## src/rtl/ex_core_mbist.sv

```systemverilog
// March C- memory BIST controller driving a single-port RAM with registered pin outputs.
// Define EX_CORE_MBIST_DIAG_EN to run to completion on mismatches and expose fail_count.
module ex_core_mbist #(
    parameter int ADDR_W = 6,
    parameter int DATA_W = 8
) (
    input  logic              CoreIN_CLK,
    input  logic              CoreIN_RESET,
    input  logic              bist_start,
    input  logic [DATA_W-1:0] CoreIN_DOUT,
    output logic              Read,
    output logic              Write,
    output logic [ADDR_W-1:0] CoreIN_ADDR,
    output logic [DATA_W-1:0] CoreIN_DIN,
    output logic              bist_done,
    output logic              bist_fail,
    output logic [ADDR_W-1:0] fail_addr,
`ifdef EX_CORE_MBIST_DIAG_EN
    output logic [DATA_W-1:0] fail_data,
    output logic [7:0]        fail_count
`else
    output logic [DATA_W-1:0] fail_data
`endif
);

    typedef enum logic [1:0] {
        ST_IDLE = 2'd0,
        ST_RUN  = 2'd1,
        ST_DONE = 2'd2
    } state_t;

    localparam logic [ADDR_W-1:0] ADDR_ZERO = {ADDR_W{1'b0}};
    localparam logic [ADDR_W-1:0] ADDR_MAX  = {ADDR_W{1'b1}};
    localparam logic [DATA_W-1:0] DATA_ZERO = {DATA_W{1'b0}};
    localparam logic [DATA_W-1:0] DATA_ONES = {DATA_W{1'b1}};

    state_t            r_state, w_state_nxt;
    logic [2:0]        r_elem, w_elem_nxt;
    logic              r_sub, w_sub_nxt;
    logic [ADDR_W-1:0] r_cnt, w_cnt_nxt;
    logic              r_last, w_last_nxt;
    logic              r_rd_pend, w_rd_pend_nxt;
    logic              r_exp_bg, w_exp_bg_nxt;
    logic              r_read, w_read_nxt;
    logic              r_write, w_write_nxt;
    logic [ADDR_W-1:0] r_addr, w_addr_nxt;
    logic [DATA_W-1:0] r_din, w_din_nxt;
    logic              r_done, w_done_nxt;
    logic              r_fail, w_fail_nxt;
    logic [ADDR_W-1:0] r_fail_addr, w_fail_addr_nxt;
    logic [DATA_W-1:0] r_fail_data, w_fail_data_nxt;
`ifdef EX_CORE_MBIST_DIAG_EN
    logic [7:0]        r_fail_count, w_fail_count_nxt;
`endif

    logic              w_op_rd, w_rd_bg, w_wr_bg, w_sub_last, w_down, w_mismatch, w_abort;
    logic [ADDR_W-1:0] w_end_addr;
    logic [2:0]        w_elem_inc;

    // Decode the current March element/sub-op and check the read that is on the pins
    always_comb begin
        w_op_rd    = (r_elem != 3'd0) && !r_sub;
        w_rd_bg    = (r_elem == 3'd2) || (r_elem == 3'd4);
        w_wr_bg    = (r_elem == 3'd1) || (r_elem == 3'd3);
        w_sub_last = (r_elem == 3'd0) || (r_elem == 3'd5) || r_sub;
        w_down     = (r_elem >= 3'd3);
        w_end_addr = w_down ? ADDR_ZERO : ADDR_MAX;
        w_elem_inc = r_elem + 3'd1;
        w_mismatch = r_rd_pend && (CoreIN_DOUT != (r_exp_bg ? DATA_ONES : DATA_ZERO));
    end

`ifdef EX_CORE_MBIST_DIAG_EN
    assign w_abort = 1'b0;
`else
    assign w_abort = w_mismatch;
`endif

    // Next-state, pin and result logic; pins fall back to idle unless an op is issued
    always_comb begin
        w_state_nxt     = r_state;
        w_elem_nxt      = r_elem;
        w_sub_nxt       = r_sub;
        w_cnt_nxt       = r_cnt;
        w_last_nxt      = r_last;
        w_rd_pend_nxt   = 1'b0;
        w_exp_bg_nxt    = r_exp_bg;
        w_read_nxt      = 1'b1;
        w_write_nxt     = 1'b0;
        w_addr_nxt      = ADDR_ZERO;
        w_din_nxt       = DATA_ZERO;
        w_done_nxt      = r_done;
        w_fail_nxt      = r_fail;
        w_fail_addr_nxt = r_fail_addr;
        w_fail_data_nxt = r_fail_data;
`ifdef EX_CORE_MBIST_DIAG_EN
        w_fail_count_nxt = r_fail_count;
`endif
        case (r_state)
            ST_IDLE, ST_DONE: begin
                if (bist_start) begin
                    w_state_nxt     = ST_RUN;
                    w_elem_nxt      = 3'd0;
                    w_sub_nxt       = 1'b0;
                    w_cnt_nxt       = ADDR_ZERO;
                    w_last_nxt      = 1'b0;
                    w_done_nxt      = 1'b0;
                    w_fail_nxt      = 1'b0;
                    w_fail_addr_nxt = ADDR_ZERO;
                    w_fail_data_nxt = DATA_ZERO;
`ifdef EX_CORE_MBIST_DIAG_EN
                    w_fail_count_nxt = 8'd0;
`endif
                end else begin
                    w_state_nxt = r_state;
                end
            end
            ST_RUN: begin
                if (w_mismatch && !r_fail) begin
                    w_fail_nxt      = 1'b1;
                    w_fail_addr_nxt = r_addr;
                    w_fail_data_nxt = CoreIN_DOUT;
                end else begin
                    w_fail_nxt = r_fail;
                end
`ifdef EX_CORE_MBIST_DIAG_EN
                if (w_mismatch && (r_fail_count != 8'd255)) begin
                    w_fail_count_nxt = r_fail_count + 8'd1;
                end else begin
                    w_fail_count_nxt = r_fail_count;
                end
`endif
                if (w_abort || r_last) begin
                    w_state_nxt = ST_DONE;
                    w_done_nxt  = 1'b1;
                end else begin
                    // A write drives Read=1/Write=1, a read drives Read=0/Write=0
                    w_read_nxt    = !w_op_rd;
                    w_write_nxt   = !w_op_rd;
                    w_addr_nxt    = r_cnt;
                    w_din_nxt     = (!w_op_rd && w_wr_bg) ? DATA_ONES : DATA_ZERO;
                    w_rd_pend_nxt = w_op_rd;
                    w_exp_bg_nxt  = w_rd_bg;
                    if (!w_sub_last) begin
                        w_sub_nxt = 1'b1;
                    end else begin
                        w_sub_nxt = 1'b0;
                        if (r_cnt == w_end_addr) begin
                            if (r_elem == 3'd5) begin
                                w_last_nxt = 1'b1;
                            end else begin
                                w_elem_nxt = w_elem_inc;
                                w_cnt_nxt  = (w_elem_inc >= 3'd3) ? ADDR_MAX : ADDR_ZERO;
                            end
                        end else if (w_down) begin
                            w_cnt_nxt = r_cnt - {{(ADDR_W-1){1'b0}}, 1'b1};
                        end else begin
                            w_cnt_nxt = r_cnt + {{(ADDR_W-1){1'b0}}, 1'b1};
                        end
                    end
                end
            end
            default: begin
                w_state_nxt = ST_IDLE;
            end
        endcase
    end

    // State and registered outputs, asynchronously forced idle by reset
    always_ff @(posedge CoreIN_CLK or posedge CoreIN_RESET) begin
        if (CoreIN_RESET) begin
            r_state     <= ST_IDLE;
            r_elem      <= 3'd0;
            r_sub       <= 1'b0;
            r_cnt       <= ADDR_ZERO;
            r_last      <= 1'b0;
            r_rd_pend   <= 1'b0;
            r_exp_bg    <= 1'b0;
            r_read      <= 1'b1;
            r_write     <= 1'b0;
            r_addr      <= ADDR_ZERO;
            r_din       <= DATA_ZERO;
            r_done      <= 1'b0;
            r_fail      <= 1'b0;
            r_fail_addr <= ADDR_ZERO;
            r_fail_data <= DATA_ZERO;
`ifdef EX_CORE_MBIST_DIAG_EN
            r_fail_count <= 8'd0;
`endif
        end else begin
            r_state     <= w_state_nxt;
            r_elem      <= w_elem_nxt;
            r_sub       <= w_sub_nxt;
            r_cnt       <= w_cnt_nxt;
            r_last      <= w_last_nxt;
            r_rd_pend   <= w_rd_pend_nxt;
            r_exp_bg    <= w_exp_bg_nxt;
            r_read      <= w_read_nxt;
            r_write     <= w_write_nxt;
            r_addr      <= w_addr_nxt;
            r_din       <= w_din_nxt;
            r_done      <= w_done_nxt;
            r_fail      <= w_fail_nxt;
            r_fail_addr <= w_fail_addr_nxt;
            r_fail_data <= w_fail_data_nxt;
`ifdef EX_CORE_MBIST_DIAG_EN
            r_fail_count <= w_fail_count_nxt;
`endif
        end
    end

    assign Read        = r_read;
    assign Write       = r_write;
    assign CoreIN_ADDR = r_addr;
    assign CoreIN_DIN  = r_din;
    assign bist_done   = r_done;
    assign bist_fail   = r_fail;
    assign fail_addr   = r_fail_addr;
    assign fail_data   = r_fail_data;
`ifdef EX_CORE_MBIST_DIAG_EN
    assign fail_count  = r_fail_count;
`endif

endmodule

```

## config.mk

```make
export PLATFORM = asap7
export DESIGN_NAME = ex_core_mbist
export DESIGN_NICKNAME = d
export VERILOG_FILES = /design/src/rtl/ex_core_mbist.sv
export SDC_FILE = /design/constraint.sdc
export NUM_CORES = 1
export LEC_CHECK = 0
export BUFFER_PORTS_ARGS = -buffer_cell BUFx2_ASAP7_75t_R
export CAP_MARGIN = 10
export CORE_MARGIN = 0.5
export CORE_UTILIZATION = 50
export CORNER = TC
export CTS_BUF_LIST = BUFx16f_ASAP7_75t_R
export CTS_CLUSTER_DIAMETER = 15
export DETAILED_ROUTE_END_ITERATION = 12
export PLACE_DENSITY = 0.73
export REMOVE_ABC_BUFFERS = 1
export SYNTH_ARGS = -nofsm -noshare
export SYNTH_HDL_FRONTEND = slang
export SYNTH_SLANG_ARGS = --single-unit
```

## constraint.sdc

```tcl
# times in ps, capacitances in fF
create_clock -name CoreIN_CLK -period 438 [get_ports CoreIN_CLK]
set_input_delay 43.8 -clock CoreIN_CLK [delete_from_list [all_inputs] [get_ports CoreIN_CLK]]
set_output_delay 43.8 -clock CoreIN_CLK [all_outputs]
set_load 5 [all_outputs]
```

## asap7_excerpts/config.mk

```make
# Excerpt of asap7/config.mk
# A value set with ?= is a default, which the design's own settings replace.
export DONT_USE_CELLS          = *x1p*_ASAP7* *xp*_ASAP7*
export DONT_USE_CELLS          += SDF* ICG*
export MIN_ROUTING_LAYER       ?= M2
export MIN_CLK_ROUTING_LAYER   ?= M4
export MAX_ROUTING_LAYER       ?= M7
```

## asap7_excerpts/tech.lef

```lef
# Excerpt of asap7/lef/asap7_tech_1x_201209.lef
LAYER M1
  TYPE ROUTING ;
  DIRECTION VERTICAL ;
  PITCH 0.036 ;
  WIDTH 0.018 ;
END M1
LAYER M2
  TYPE ROUTING ;
  DIRECTION HORIZONTAL ;
  WIDTH 0.018 ;
  PITCH 0.045 0.036 ;
END M2
LAYER M3
  TYPE ROUTING ;
  DIRECTION VERTICAL ;
  PITCH 0.036 ;
  WIDTH 0.018 ;
END M3
LAYER M4
  TYPE ROUTING ;
  DIRECTION HORIZONTAL ;
  PITCH 0.048 ;
  WIDTH 0.024 ;
END M4
LAYER M5
  TYPE ROUTING ;
  DIRECTION VERTICAL ;
  PITCH 0.048 ;
  WIDTH 0.024 ;
END M5
LAYER M6
  TYPE ROUTING ;
  DIRECTION HORIZONTAL ;
  PITCH 0.064 ;
  WIDTH 0.032 ;
END M6
LAYER M7
  TYPE ROUTING ;
  DIRECTION VERTICAL ;
  PITCH 0.064 ;
  WIDTH 0.032 ;
  TYPE ROUTING ;
  DIRECTION VERTICAL ;
END M7
# Excerpt of asap7/lef/asap7sc7p5t_28_R_1x_220121a.lef
SITE asap7sc7p5t
  CLASS CORE ;
  SIZE 0.054 BY 0.270 ;
END asap7sc7p5t
```

## asap7_excerpts/setRC.tcl

```tcl
# Excerpt of asap7/setRC.tcl
# kohm/um and fF/um, for estimates until the routed wires are extracted.
set_layer_rc -layer M2 -resistance 4.62311E-02 -capacitance 1.84542E-01
set_layer_rc -layer M3 -resistance 3.63251E-02 -capacitance 1.53955E-01
set_layer_rc -layer M4 -resistance 2.03083E-02 -capacitance 1.89434E-01
set_layer_rc -layer M5 -resistance 1.93005E-02 -capacitance 1.71593E-01
set_layer_rc -layer M6 -resistance 1.18619E-02 -capacitance 1.76146E-01
set_layer_rc -layer M7 -resistance 1.25311E-02 -capacitance 1.47030E-01
set_wire_rc -signal -resistance 3.23151E-02 -capacitance 1.73323E-01
set_wire_rc -clock -resistance 5.13971E-02 -capacitance 1.44549E-01
```

## asap7_excerpts/cells.lib

```liberty
/* Parts of the Liberty data used for synthesis and timing (excerpt, values as in the source). It
   holds, for a selection of cell families, the type with the most instances after synthesis (run
   1). Some cells of the worst setup path after layout (run 1) are included. Some of that path's
   arcs have their delay table, in full. Of an arc's conditions, only those that set its delay on
   the path are kept. The other tables are samples, cut to their first index points. All files have
   the units and conditions of the first. Other cells, attributes and tables are omitted. */
/* asap7/lib/NLDM/asap7sc7p5t_AO_RVT_TT_nldm_211120.lib.gz */
library (asap7sc7p5t_AO_RVT_TT_nldm_211120) {
  delay_model : table_lookup;
  capacitive_load_unit (1,ff);
  leakage_power_unit : "1pW";
  time_unit : "1ps";
  voltage_unit : "1V";
  input_threshold_pct_fall : 50;
  input_threshold_pct_rise : 50;
  nom_temperature : 25;
  nom_voltage : 0.7;
  output_threshold_pct_fall : 50;
  output_threshold_pct_rise : 50;
  slew_lower_threshold_pct_fall : 10;
  slew_lower_threshold_pct_rise : 10;
  slew_upper_threshold_pct_fall : 90;
  slew_upper_threshold_pct_rise : 90;
  operating_conditions (PVT_0P7V_25C) {
    process : 1;
    temperature : 25;
    voltage : 0.7;
  }
  lu_table_template (delay_template_7x7_x1) {
    variable_1 : input_net_transition;
    variable_2 : total_output_net_capacitance;
  }
  cell (AO21x1_ASAP7_75t_R) {
    area : 0.08748;
    leakage_power () {
      value : 121.333;
    }
    pin (Y) {
      direction : output;
      function : "(A1 * A2) + (B)";
    }
    pin (A1) {
      direction : input;
      capacitance : 0.556025;
      rise_capacitance : 0.556025;
      fall_capacitance : 0.547479;
    }
    pin (A2) {
      direction : input;
      capacitance : 0.57002;
      rise_capacitance : 0.57002;
      fall_capacitance : 0.56961;
    }
    pin (B) {
      direction : input;
      capacitance : 0.570737;
      rise_capacitance : 0.56451;
      fall_capacitance : 0.570737;
    }
  }
  cell (AOI22x1_ASAP7_75t_R) {
    area : 0.1458;
    pin (Y) {
      direction : output;
      function : "(!A1 * !B1) + (!A1 * !B2) + (!A2 * !B1) + (!A2 * !B2)";
      timing () {
        related_pin : "B1";
        timing_sense : negative_unate;
        timing_type : combinational;
        when : "(!A1 * A2 * B2)";
        cell_rise (delay_template_7x7_x1) {
          index_1 ("5, 10, 20, 40, 80, 160, 320");
          index_2 ("0.72, 1.44, 2.88, 5.76, 11.52, 23.04, 46.08");
          values ( \
            "12.5369, 15.367, 20.9742, 32.1341, 54.4161, 98.921, 187.872", \
            "13.9653, 16.807, 22.4304, 33.6163, 55.8895, 100.389, 189.344", \
            "16.6124, 19.5234, 25.144, 36.3666, 58.6701, 103.122, 192.072", \
            "20.7776, 24.1448, 30.409, 41.6455, 64.0026, 108.611, 197.509", \
            "26.5023, 30.847, 38.2892, 51.5829, 74.8938, 119.463, 208.368", \
            "34.5226, 40.1649, 49.9238, 66.4103, 93.8982, 141.114, 230.361", \
            "46.2066, 53.2686, 66.1141, 87.4171, 121.917, 178.42, 273.676" \
          );
        }
      }
    }
    pin (A1) {
      direction : input;
      capacitance : 1.07125;
      rise_capacitance : 1.07125;
      fall_capacitance : 1.05369;
    }
    pin (A2) {
      direction : input;
      capacitance : 1.20547;
      rise_capacitance : 1.20541;
      fall_capacitance : 1.20547;
    }
    pin (B1) {
      direction : input;
      capacitance : 0.977455;
      rise_capacitance : 0.977455;
      fall_capacitance : 0.976512;
    }
    pin (B2) {
      direction : input;
      capacitance : 1.12135;
      rise_capacitance : 1.10734;
      fall_capacitance : 1.12135;
    }
  }
}
/* asap7/lib/NLDM/asap7sc7p5t_INVBUF_RVT_TT_nldm_220122.lib.gz */
library (asap7sc7p5t_INVBUF_RVT_TT_nldm_211120) {
  power_lut_template (power_template_7x7_x1) {
    variable_1 : input_transition_time;
    variable_2 : total_output_net_capacitance;
  }
  cell (INVx1_ASAP7_75t_R) {
    area : 0.04374;
    leakage_power () {
      value : 51.1588;
    }
    pin (Y) {
      direction : output;
      function : "!A";
      internal_power () {
        related_pin : "A";
        rise_power (power_template_7x7_x1) {
          index_1 ("5, 10, 20");
          index_2 ("0.72, 1.44");
          values ( \
            "0.121576, 0.124757", \
            "0.116237, 0.119238", \
            "0.114365, 0.116262" \
          );
        }
      }
    }
    pin (A) {
      direction : input;
      capacitance : 0.619928;
      rise_capacitance : 0.619928;
      fall_capacitance : 0.619647;
    }
  }
}
/* asap7/lib/NLDM/asap7sc7p5t_SEQ_RVT_TT_nldm_220123.lib */
library (asap7sc7p5t_SEQ_RVT_TT_nldm_220123) {
  power_lut_template (passive_power_template_7x1) {
    variable_1 : input_transition_time;
  }
  cell (DFFASRHQNx1_ASAP7_75t_R) {
    area : 0.37908;
    leakage_power () {
      value : 288.555;
    }
    pin (QN) {
      direction : output;
      function : "IQN";
    }
    pin (CLK) {
      direction : input;
      capacitance : 0.462899;
      rise_capacitance : 0.462899;
      fall_capacitance : 0.461096;
      internal_power () {
        when : "(!D * !RESETN * !SETN * !QN)";
        rise_power (passive_power_template_7x1) {
          index_1 ("5, 10, 20");
          values ( \
            "0.267014, 0.264108, 0.259228" \
          );
        }
      }
    }
    pin (D) {
      direction : input;
      capacitance : 0.561679;
      rise_capacitance : 0.561679;
      fall_capacitance : 0.558755;
    }
    pin (RESETN) {
      direction : input;
      capacitance : 0.73979;
      rise_capacitance : 0.73979;
      fall_capacitance : 0.737324;
    }
    pin (SETN) {
      direction : input;
      capacitance : 1.07945;
      rise_capacitance : 1.07724;
      fall_capacitance : 1.07945;
    }
    ff (IQN,IQNN) {
      clear : "!SETN";
      clocked_on : "CLK";
      next_state : "!D";
      preset : "!RESETN";
    }
  }
}
/* asap7/lib/NLDM/asap7sc7p5t_SIMPLE_RVT_TT_nldm_211120.lib.gz */
library (asap7sc7p5t_SIMPLE_RVT_TT_nldm_211120) {
  lu_table_template (delay_template_7x7_x1) {
    variable_1 : input_net_transition;
    variable_2 : total_output_net_capacitance;
  }
  cell (OR5x1_ASAP7_75t_R) {
    area : 0.11664;
    pin (Y) {
      direction : output;
      function : "(A) + (B) + (C) + (D) + (E)";
      timing () {
        related_pin : "E";
        timing_sense : positive_unate;
        timing_type : combinational;
        cell_fall (delay_template_7x7_x1) {
          index_1 ("5, 10, 20, 40, 80, 160, 320");
          index_2 ("0.72, 1.44, 2.88, 5.76, 11.52, 23.04, 46.08");
          values ( \
            "45.4282, 49.9858, 57.2298, 69.0952, 89.6148, 127.793, 202.651", \
            "46.5301, 51.051, 58.3369, 70.1981, 90.7104, 128.885, 203.747", \
            "48.4148, 52.9409, 60.2208, 72.0801, 92.6114, 130.787, 205.631", \
            "51.6454, 56.1852, 63.4548, 75.3126, 95.836, 134.026, 208.878", \
            "56.4926, 61.1164, 68.4875, 80.4544, 101.062, 139.182, 214.048", \
            "62.7173, 67.5539, 75.1443, 87.3886, 108.389, 146.953, 221.826", \
            "71.0968, 76.2651, 84.3625, 97.1768, 118.579, 157.382, 232.573" \
          );
        }
      }
    }
    pin (A) {
      direction : input;
      capacitance : 0.516661;
      rise_capacitance : 0.516661;
      fall_capacitance : 0.515297;
    }
    pin (B) {
      direction : input;
      capacitance : 0.469667;
      rise_capacitance : 0.458156;
      fall_capacitance : 0.469667;
    }
    pin (C) {
      direction : input;
      capacitance : 0.468006;
      rise_capacitance : 0.456165;
      fall_capacitance : 0.468006;
    }
    pin (D) {
      direction : input;
      capacitance : 0.468636;
      rise_capacitance : 0.457041;
      fall_capacitance : 0.468636;
    }
    pin (E) {
      direction : input;
      capacitance : 0.505944;
      rise_capacitance : 0.493509;
      fall_capacitance : 0.505944;
    }
  }
}
```

== Cells and area after synthesis (run 1), for the excerpt's cell types ==
{| class="wikitable"
|+ Cells by type
! library cell !! number !! area of all instances (um2)
|-
| INVx1 || 41 || 1.793
|-
| DFFASRHQNx1 || 40 || 15.163
|-
| AO21x1 || 18 || 1.575
|-
| AOI22x1 || 4 || 0.583
|-
| OR5x1 || 1 || 0.117
|-
| other types (28) || 127 || 13.166
|-
| all cells || 231 || 32.397
|}

== Cell delays on the worst setup path of the routed design (run 1) ==
Extracted parasitics: loads include the wires, and delays are computed at the effective capacitance, not at the whole load.

* Path kind: register -> register
* Launch clock arrival: 39.5 ps

{| class="wikitable"
|+ Arc by arc
! library cell !! pins !! edges !! wire delay to the input (ps) !! input transition (ps) !! output load (fF) !! cell delay (ps)
|-
| DFFASRHQNx1 || CLK to QN || rise to rise || 0.0 || 10.4 || 7.36 || 87.4
|-
| OA21x2 || A2 to Y || rise to rise || 0.6 || 79.1 || 4.53 || 44.7
|-
| INVx3 || A to Y || rise to fall || 0.4 || 27.3 || 5.23 || 15.6
|-
| OR5x1 || E to Y || fall to fall || 0.3 || 19.1 || 2.59 || 58.4
|-
| AO22x2 || A2 to Y || fall to fall || 0.1 || 30.9 || 2.74 || 35.5
|-
| OAI21x1 || A2 to Y || fall to rise || 0.3 || 16.3 || 1.78 || 17.5
|-
| AOI221x1 || C to Y || rise to fall || 0.1 || 25.3 || 6.50 || 45.3
|-
| AOI22x1 || B1 to Y || fall to rise || 1.5 || 103.4 || 0.76 || 29.1
|}

* Arrival time: 376.4 ps
* Required time: 454.3 ps
* Slack: 77.9 ps

==> results.yml, run 1 <==
detailed_routing:
  via_per_inst: 6.26
  m4_length_um: 52
  drt-m2-wl_um: 207
  dr.pass1.iters: 3
  ant_nets: 0
  drc: 0
  wl_um: 558
  m3WireLength_um: 276
  wire_per_inst_um: 1.55
  drt_iter0_markers: 40
  via_count: 2249
timing:
  hold_violations: 0
  timing.fmax_mhz: 2780
  finalCriticalPeriod_ps: 360
  period_share_pct: 82.2
  worstMarginPinSlew_ps: 122
  finalSetupViolations: 0
  finalMaxSlewViolations: 0
  hold_slack_ps: 26.6
  finalClockSkew_ps: 2.19
  slew-limit-headroom_pct: 61.9
  setup_tns_ps: 0
  grt_setup_unrepaired: "false"
logic_synthesis:
  syn_area_um2: 32.4
  syn_avg_cell_area_um2: 0.140
  synth_cell_types: 33
  yosysSeqAreaShare_pct: 46.8
  synthCells: 231
  synthTopCellsByArea: "DFFASRHQNx1 47%, INVx1 5.5%, AO21x1 4.9%"
  synth_warnings: 1
  netlist.area_leader.share_pct: 46.8
  synthFlopType: "DFFASRHQNx1"
  synth_top_cell_by_area: "DFFASRHQNx1"
  async_flop_share_pct: 100
  synth-seq-cells: 40
clock_network:
  cts_num_sinks: 40
  clock_latency_ps: 40
  cts.path.max_buffers: 2
  root_buffer: "BUFx16f"
  cts_hold_buffers: 0
  cts_setup_buffers: 0
  cts_tree: "done"
  cts-resized-gates: 0
  cts_buffers: 5
  clk_pin_slew_ps: 10
  htreeDepth: 2
worst_setup_path:
  crit_fanout: 9
  worstSetupPathType: "flop to flop"
  r2r_slack_ps: 78
  reg2reg_from: "r_elem[1]"
  crit_required_ps: 454
  rr_endpoint: "r_cnt[1]"
  arrival_ps: 376
  setup.worst_path.start_class: "flop"
  r2r_cells: 7
  end_kind: "flop"
place:
  dpl-instance-area_um2: 37.4
  place_congestion: 0.554
  portBuffers: 42
  dp_hpwl_um: 424
die:
  initial_core_util_pct: 51.8
  core_area_um2: 62.6
  die_h_um: 9.05
  ios: 43
  rows: 29
  die_x_um: 9.05
  dieArea_um2: 81.9
hold_path:
  worstHoldPathType: "primary input to asynchronous set/reset pin"
finish:
  syn_to_final_growth_pct: 20.7
  finalCoreUtilization_pct: 62.5
  stdcell_area_um2: 39.1
  drive_gt1_share_pct: 27.6
  finalNetCount: 313
  num_antenna_cells: 0
power:
  power.total_mw: 0.664
  powerDensity_nw_per_um2: 17000
  p_leak_nw: 26.5
  peakVddDrop_v: 0.00384
grt:
  grt_usage_pct: 8.90
  grt_pass1_wl_um: 905
  first_global_vias: 2037
  grt-ovfl-total: 0
  grt_start_max_net_pins: 30
job:
  drv_cap: 0
outcome:
  outcome: "finished, final reports clean"
metrics by stage:
step           std cells  worst slack, ps
6_report             359             77.9
4_1_cts              359             80.7
5_1_grt              359             67.5
2_1_floorplan        251              101
3_5_place_dp         352             83.5
3_3_place_gp         352             88.2
worst max-delay path by stage:
stage                     startpoint        to  slack [ps]  cells after the start
after floorplan            r_elem[1]  r_cnt[1]         101                      7
after global placement     r_elem[1]  r_cnt[1]          88                      7
after detailed placement   r_elem[1]  r_cnt[1]          83                      7
after CTS                  r_elem[1]  r_cnt[1]          81                      7
after global routing       r_elem[1]  r_cnt[1]          68                      7
final                      r_elem[1]  r_cnt[1]          78                      7
flip-flops by register name (all words and copies together), names as in the netlist, 2 cells and up:
signal,flops
r_state,2
r_cnt,6
fail_addr,6
fail_data,8
r_elem,3
CoreIN_ADDR,6
report_power, final:
| group | switching [mW] | leakage (nW) | internal, mW | total, mW |
|---|---|---|---|---|
| logic | 0.211 | 17.5 | 0.141 | 0.352 |
| registers | 0.0395 | 6.26 | 0.149 | 0.189 |
| clock network | 0.0430 | 2.71 | 0.0805 | 0.124 |
| total | 0.293 | 26.5 | 0.371 | 0.664 |
kinds of logic (layout without fill, tap and decap cells):
logic type	Yosys count	count (layout)	synth area share [%]
other	1	40	0.135
XOR/XNOR	2	2	0.990
AO/OA/AOI/OAI	59	59	21.3
AND/OR/NAND/NOR	67	67	19.4
adder cells (fa/ha/maj)	1	1	0.630
flip-flops	40	40	46.8
buffers and inverters	61	92	10.7
cell usage in the layout (no fill, tap or decap), types with 2 or more instances in the layout:
cell         instances
AND2x2              10
AND3x1               8
AND4x1               4
AND5x1               2
AO21x1              18
AOI21x1              3
AOI221x1             4
AOI22x1              4
BUFx16f              5
BUFx2               42
DFFASRHQNx1         40
INVx1               41
INVx3                3
NAND2x1             10
NOR2x1               5
NOR3x1               3
OA211x2              2
OA21x2              13
OAI21x1             10
OR3x1               18
OR4x1                5
TIEHIx1             40
XNOR2x2              2
synth_stat cells, drive strengths merged (2+ instances only):
cell type	number
AND2	10
AND3	8
AND4	4
AND5	2
AO21	18
AOI21	3
AOI22	4
AOI221	4
BUF	19
DFFASRHQN	40
INV	42
NAND2	10
NOR2	5
NOR3	3
OA21	13
OA211	2
OAI21	10
OR3	18
OR4	5
XNOR2	2
area by class of cell:
| type | count | area, µm² |
|---|---|---|
| fill | 368 | 23.5 |
| sequential | 40 | 15.2 |
| multi-input combinational | 129 | 13.7 |
| timing repair buffer | 43 | 3.15 |
| inverter | 42 | 1.87 |
| tie | 40 | 1.75 |
| tap | 58 | 1.69 |
| clock buffer | 5 | 1.60 |
| clock inverter | 2 | 0.146 |
routing by layer:
metal	global-route usage [%]	vias to the layer above	share of wire, %
M6	0	0	0
M5	3.03	0	3.8
M4	2.13	34	9.3
M1	-	862	-
M7	0	-	0
M2	21.0	1216	37
M3	17.7	137	49
critical path, cell delays in order (launching register included):
cell and delay [ps]:
DFFASRHQNx1 87, OA21x2 45, INVx3 16, OR5x1 58
AO22x2 35, OAI21x1 18, AOI221x1 45, AOI22x1 29
Power figures use the tool's default switching activity.
==> run 2, diff against run 1 <==
==> constraint.sdc (replaced) <==
# times in ps, capacitances in fF
create_clock -name CoreIN_CLK -period 360 [get_ports CoreIN_CLK]
set_input_delay 36 -clock CoreIN_CLK [delete_from_list [all_inputs] [get_ports CoreIN_CLK]]
set_output_delay 36 -clock CoreIN_CLK [all_outputs]
set_load 5 [all_outputs]
==> results.yml, run 2 (synthesized netlist as in run 1, its figures left out) <==
outcome:
  outcome: "finished, final reports clean"
timing:
  finalCriticalPeriod_ps: 321
  grt_setup_unrepaired: "false"
  finalMaxSlewViolations: 0
  hold_violations: 0
  slew-limit-headroom_pct: 61.7
  worst_slack_ps: 38.9
  finalClockSkew_ps: 2.78
  finalSetupViolations: 0
  period_share_pct: 89.2
  timing.fmax_mhz: 3110
  worstMarginPinSlew_ps: 123
  setup_tns_ps: 0
finish:
  final_common_cell: "BUFx2"
  final_cell_mix: "42 x BUFx2, 41 x INVx1, 40 x DFFASRHQNx1, 40 x TIEHIx1"
  finalNetCount: 319
  num_antenna_cells: 0
  syn_to_final_growth_pct: 22.5
  finalCoreUtilization_pct: 63.4
  drive_gt1_share_pct: 29.2
  fill_cells: 357
  largest_reg_flops: 8
detailed_routing:
  drt_iter0_markers: 36
  wl_um: 550
  wire_per_inst_um: 1.50
  drt-m2-wl_um: 206
  dr.pass1.iters: 4
  via_count: 2267
  top_layer: "M5"
  m3WireLength_um: 278
  drc: 0
  ant_nets: 0
  via_per_inst: 6.19
  m4_length_um: 45
worst_setup_path:
  crit_fanout: 7
  path_buf_inv: 1
  crit_family: "compound AO/OA/AOI/OAI gates"
  r2r_slack_ps: 39
  crit_required_ps: 376
  end_kind: "flop"
  r2r_cells: 7
  reg2reg_from: "r_elem[0]"
  slowest_delay_ps: 58
  worstSetupPathType: "flop to flop"
  arrival_ps: 337
  crit_path_start: "r_elem[0]"
  rr_endpoint: "r_cnt[1]"
  crit_path_cell_trace: "OA21x2, INVx3, OR5x1, AO22x2, OAI21x1, AOI221x1, AOI22x1"
  setup.worst_path.start_class: "flop"
  cpMaxStageDelayCell: "OR5x1"
hold_path:
  min_to: "fail_data[7]"
  min_path_cells: 2
  worstHoldPathType: "primary input to flop"
  hp-start: "CoreIN_DOUT[7]"
die:
  die_h_um: 9.05
  ios: 43
  initial_core_util_pct: 51.8
  dieArea_um2: 81.9
  die_x_um: 9.05
  rows: 29
  core_area_um2: 62.6
grt:
  grt-ovfl-total: 0
  grt_usage_pct: 8.76
  grt_pass1_wl_um: 900
  first_global_vias: 2045
  grt_start_max_net_pins: 27
place:
  dp_hpwl_um: 424
  portBuffers: 42
  pre_cts_ws_ps: 41.6
  place_congestion: 0.553
clock_network:
  cts_buffers: 5
  cts_num_sinks: 40
  clock_latency_ps: 40
  htreeDepth: 2
  cts-resized-gates: 0
  cts_tree: "done"
  cts.path.max_buffers: 2
  cts_hold_buffers: 0
  clk_pin_slew_ps: 11
  root_buffer: "BUFx16f"
  cts_setup_buffers: 0
power:
  powerDensity_nw_per_um2: 20700
  p_leak_nw: 27.5
  peakVddDrop_v: 0.00514
job:
  drv_cap: 0
[run 2: layout make-up]
class / instances / area, µm² / share of cell area (%)
multi-input combinational: 129 / 13.7 / 34.6
clock inverter: 3 / 0.219 / 0.551
clock buffer: 5 / 1.60 / 4.04
tap: 58 / 1.69 / 4.26
inverter: 42 / 1.87 / 4.70
sequential: 40 / 15.2 / 38.2
tie: 40 / 1.75 / 4.41
timing repair buffer: 49 / 3.67 / 9.25
[run 2: how the worst max path moves through the flow]
| stage | cells after the start | slack, ps | to |
|---|---|---|---|
| finish | 7 | 39 | r_cnt[1] |
| floorplan | 7 | 23 | r_cnt[1] |
| detailed placement | 7 | 42 | fail_addr[5] |
| global route | 7 | 26 | r_cnt[3] |
| global placement | 7 | 44 | fail_addr[5] |
| CTS | 7 | 41 | r_cnt[2] |
[run 2: layer usage]
layer  up-vias  track usage (%)
M2        1218             20.2
M1         875                -
M5           0             2.81
M3         141             17.9
M7           -                0
M4          33             2.07
M6           0                0
[run 2: stage by stage]
step	hold slack [ps]	power (mW)	instance area, µm²	instances
6_report	22.3	0.821	39.7	366
2_1_floorplan	46.7	0.579	32.5	251
3_5_place_dp	56.5	0.668	37.9	358
5_1_grt	23.1	0.848	39.7	366
4_1_cts	22.6	0.823	39.7	366
3_3_place_gp	56.2	0.667	37.9	358
[run 2: worst reg2reg max path, delay by kind of cell, from the launching register on]
kind	cells	stage delay, ps
buf+inv	1	16
compound gates	5	166
simple gates	1	59
flops	1	57
[run 2: power by group]
part           switching [mW]  total, mW  internal (mW)
sequential             0.0376      0.219          0.182
combinational           0.267      0.449          0.181
clock                  0.0544      0.153         0.0989
==> run 3, diff against run 2 <==
--- a/config.mk
+++ b/config.mk
@@ -13,7 +13,7 @@
 export CTS_BUF_LIST = BUFx16f_ASAP7_75t_R
 export CTS_CLUSTER_DIAMETER = 15
 export DETAILED_ROUTE_END_ITERATION = 12
-export PLACE_DENSITY = 0.73
+export PLACE_DENSITY = 0.86
 export REMOVE_ABC_BUFFERS = 1
 export SYNTH_ARGS = -nofsm -noshare
 export SYNTH_HDL_FRONTEND = slang
==> results.yml, run 3 (synthesized netlist as in run 1, its figures left out) <==
die:
  core_area_um2: 62.6
  rows: 29
  dieArea_um2: 81.9
  die_x_um: 9.05
  initial_core_util_pct: 51.8
  ios: 43
  die_h_um: 9.05
finish:
  final_common_cell: "BUFx2"
  finalCoreUtilization_pct: 63.2
  multiInputGateArea_um2: 13.7
  drive_gt1_share_pct: 28.8
  fill_cells: 335
  syn_to_final_growth_pct: 22.1
  final_cell_mix: "42 x BUFx2, 41 x INVx1, 40 x DFFASRHQNx1, 40 x TIEHIx1"
  area.sequential_um2: 15.2
  largest_reg_flops: 8
  num_antenna_cells: 0
  finalNonFillerCells: 364
  finalNetCount: 318
place:
  portBuffers: 42
  dp_hpwl_um: 418
  dp_cells: 357
  place_congestion: 0.573
detailed_routing:
  dr.pass1.iters: 2
  wire_per_inst_um: 1.49
  via_count: 2272
  ant_nets: 0
  wl_um: 541
  drc: 0
  drt_iter0_markers: 42
  via_per_inst: 6.24
worst_setup_path:
  worstSetupPathType: "flop to flop"
  cpMaxStageDelayCell: "OR5x1"
  crit_fanout: 7
  path_buf_inv: 1
  end_kind: "flop"
  arrival_ps: 342
  setup.worst_path.start_class: "flop"
  crit_required_ps: 376
  crit_family: "compound AO/OA/AOI/OAI gates"
  crit_path_cell_trace: "OA21x2, INVx3, OR5x1, AO22x2, OAI21x1, AOI221x1, AOI22x1"
  slowest_delay_ps: 59
clock_network:
  cts_tree: "done"
  clk_pin_slew_ps: 11
  cts_hold_buffers: 0
  clock_latency_ps: 40
  cts_setup_buffers: 0
  root_buffer: "BUFx16f"
  cts-resized-gates: 0
  cts.path.max_buffers: 2
  cts_num_sinks: 40
  cts_buffers: 5
  htreeDepth: 2
grt:
  grt_usage_pct: 8.75
  grt-ovfl-total: 0
  grt_pass1_wl_um: 900
  grt_start_max_net_pins: 29
  first_global_vias: 2068
power:
  peakVddDrop_v: 0.00505
  powerDensity_nw_per_um2: 20700
  p_leak_nw: 27.2
timing:
  setup_tns_ps: 0
  finalCriticalPeriod_ps: 326
  slew-limit-headroom_pct: 65.8
  finalClockSkew_ps: 2.51
  grt_setup_unrepaired: "false"
  finalMaxSlewViolations: 0
  timing.fmax_mhz: 3070
  hold_violations: 0
  finalSetupViolations: 0
  period_share_pct: 90.4
  worstMarginPinSlew_ps: 110
hold_path:
  worstHoldPathType: "primary input to asynchronous set/reset pin"
outcome:
  outcome: "finished, final reports clean"
job:
  drv_cap: 0
[run 3: changes by cell type in the layout (fill, tap and decap cells not counted), sizes merged]
| cell | previous run | this run |
|---|---|---|
| BUF | 54 | 53 |
| INV | 45 | 44 |
[run 3: final timing paths]
| kind | end | slack, ps | from | cells after the start |
|---|---|---|---|---|
| min reg2reg | fail_addr[1] | 54 | CoreIN_ADDR[1] | 1 |
| max | r_cnt[4] | 34 | r_elem[0] | 7 |
| max in group asynchronous | Read | 229 | CoreIN_RESET | 3 |
| min in group CoreIN_CLK | fail_data[7] | 24 | CoreIN_DOUT[7] | 2 |
| min | r_state[1] | 18 | CoreIN_RESET | 2 |
| max reg2reg | r_cnt[4] | 34 | r_elem[0] | 7 |
[run 3: metrics by stage]
| step | power [mW] | setup slack, ps | cell area (µm²) | hold WS (ps) |
|---|---|---|---|---|
| finish | 0.817 | 34.4 | 39.5 | 17.9 |
| detailed placement | 0.667 | 41.0 | 37.8 | 55.7 |
| CTS | 0.818 | 37.0 | 39.5 | 20.0 |
| global placement | 0.664 | 43.4 | 37.8 | 56.1 |
| floorplan | 0.579 | 23.3 | 32.5 | 46.7 |
| global route | 0.844 | 23.2 | 39.5 | 21.8 |
[run 3: final cells by class]
type / instances / area share (%)
Clock buffer: 5 / 4.06
Tap cell: 58 / 4.28
Tie cell: 40 / 4.42
Inverter: 42 / 4.72
Timing Repair Buffer: 48 / 9.07
Clock inverter: 2 / 0.369
Multi-Input combinational cell: 129 / 34.7
Sequential cell: 40 / 38.3
[run 3: worst reg2reg max path, stage by stage, from the launching register on]
cell         delay [ps]
DFFASRHQNx1          57
OA21x2               35
INVx3                17
OR5x1                59
AO22x2               36
OAI21x1              17
AOI221x1             47
AOI22x1              31
[run 3: power breakdown]
group / internal [mW] / total [mW] / switching (mW)
Combinational: 0.180 / 0.448 / 0.268
Sequential: 0.182 / 0.220 / 0.0384
Clock: 0.0979 / 0.149 / 0.0508
Total: 0.460 / 0.817 / 0.357
[run 3: routing by layer]
layer / GRT usage [%] / share of wire (%) / up-vias / wire (µm)
M3: 18.0 / 51 / 147 / 277
M4: 1.97 / 9.6 / 35 / 52
M6: 0 / 0 / 0 / 0
M1: - / - / 872 / -
M7: 0 / 0 / - / 0
M5: 2.97 / 4.6 / 0 / 25
M2: 19.9 / 34 / 1218 / 185
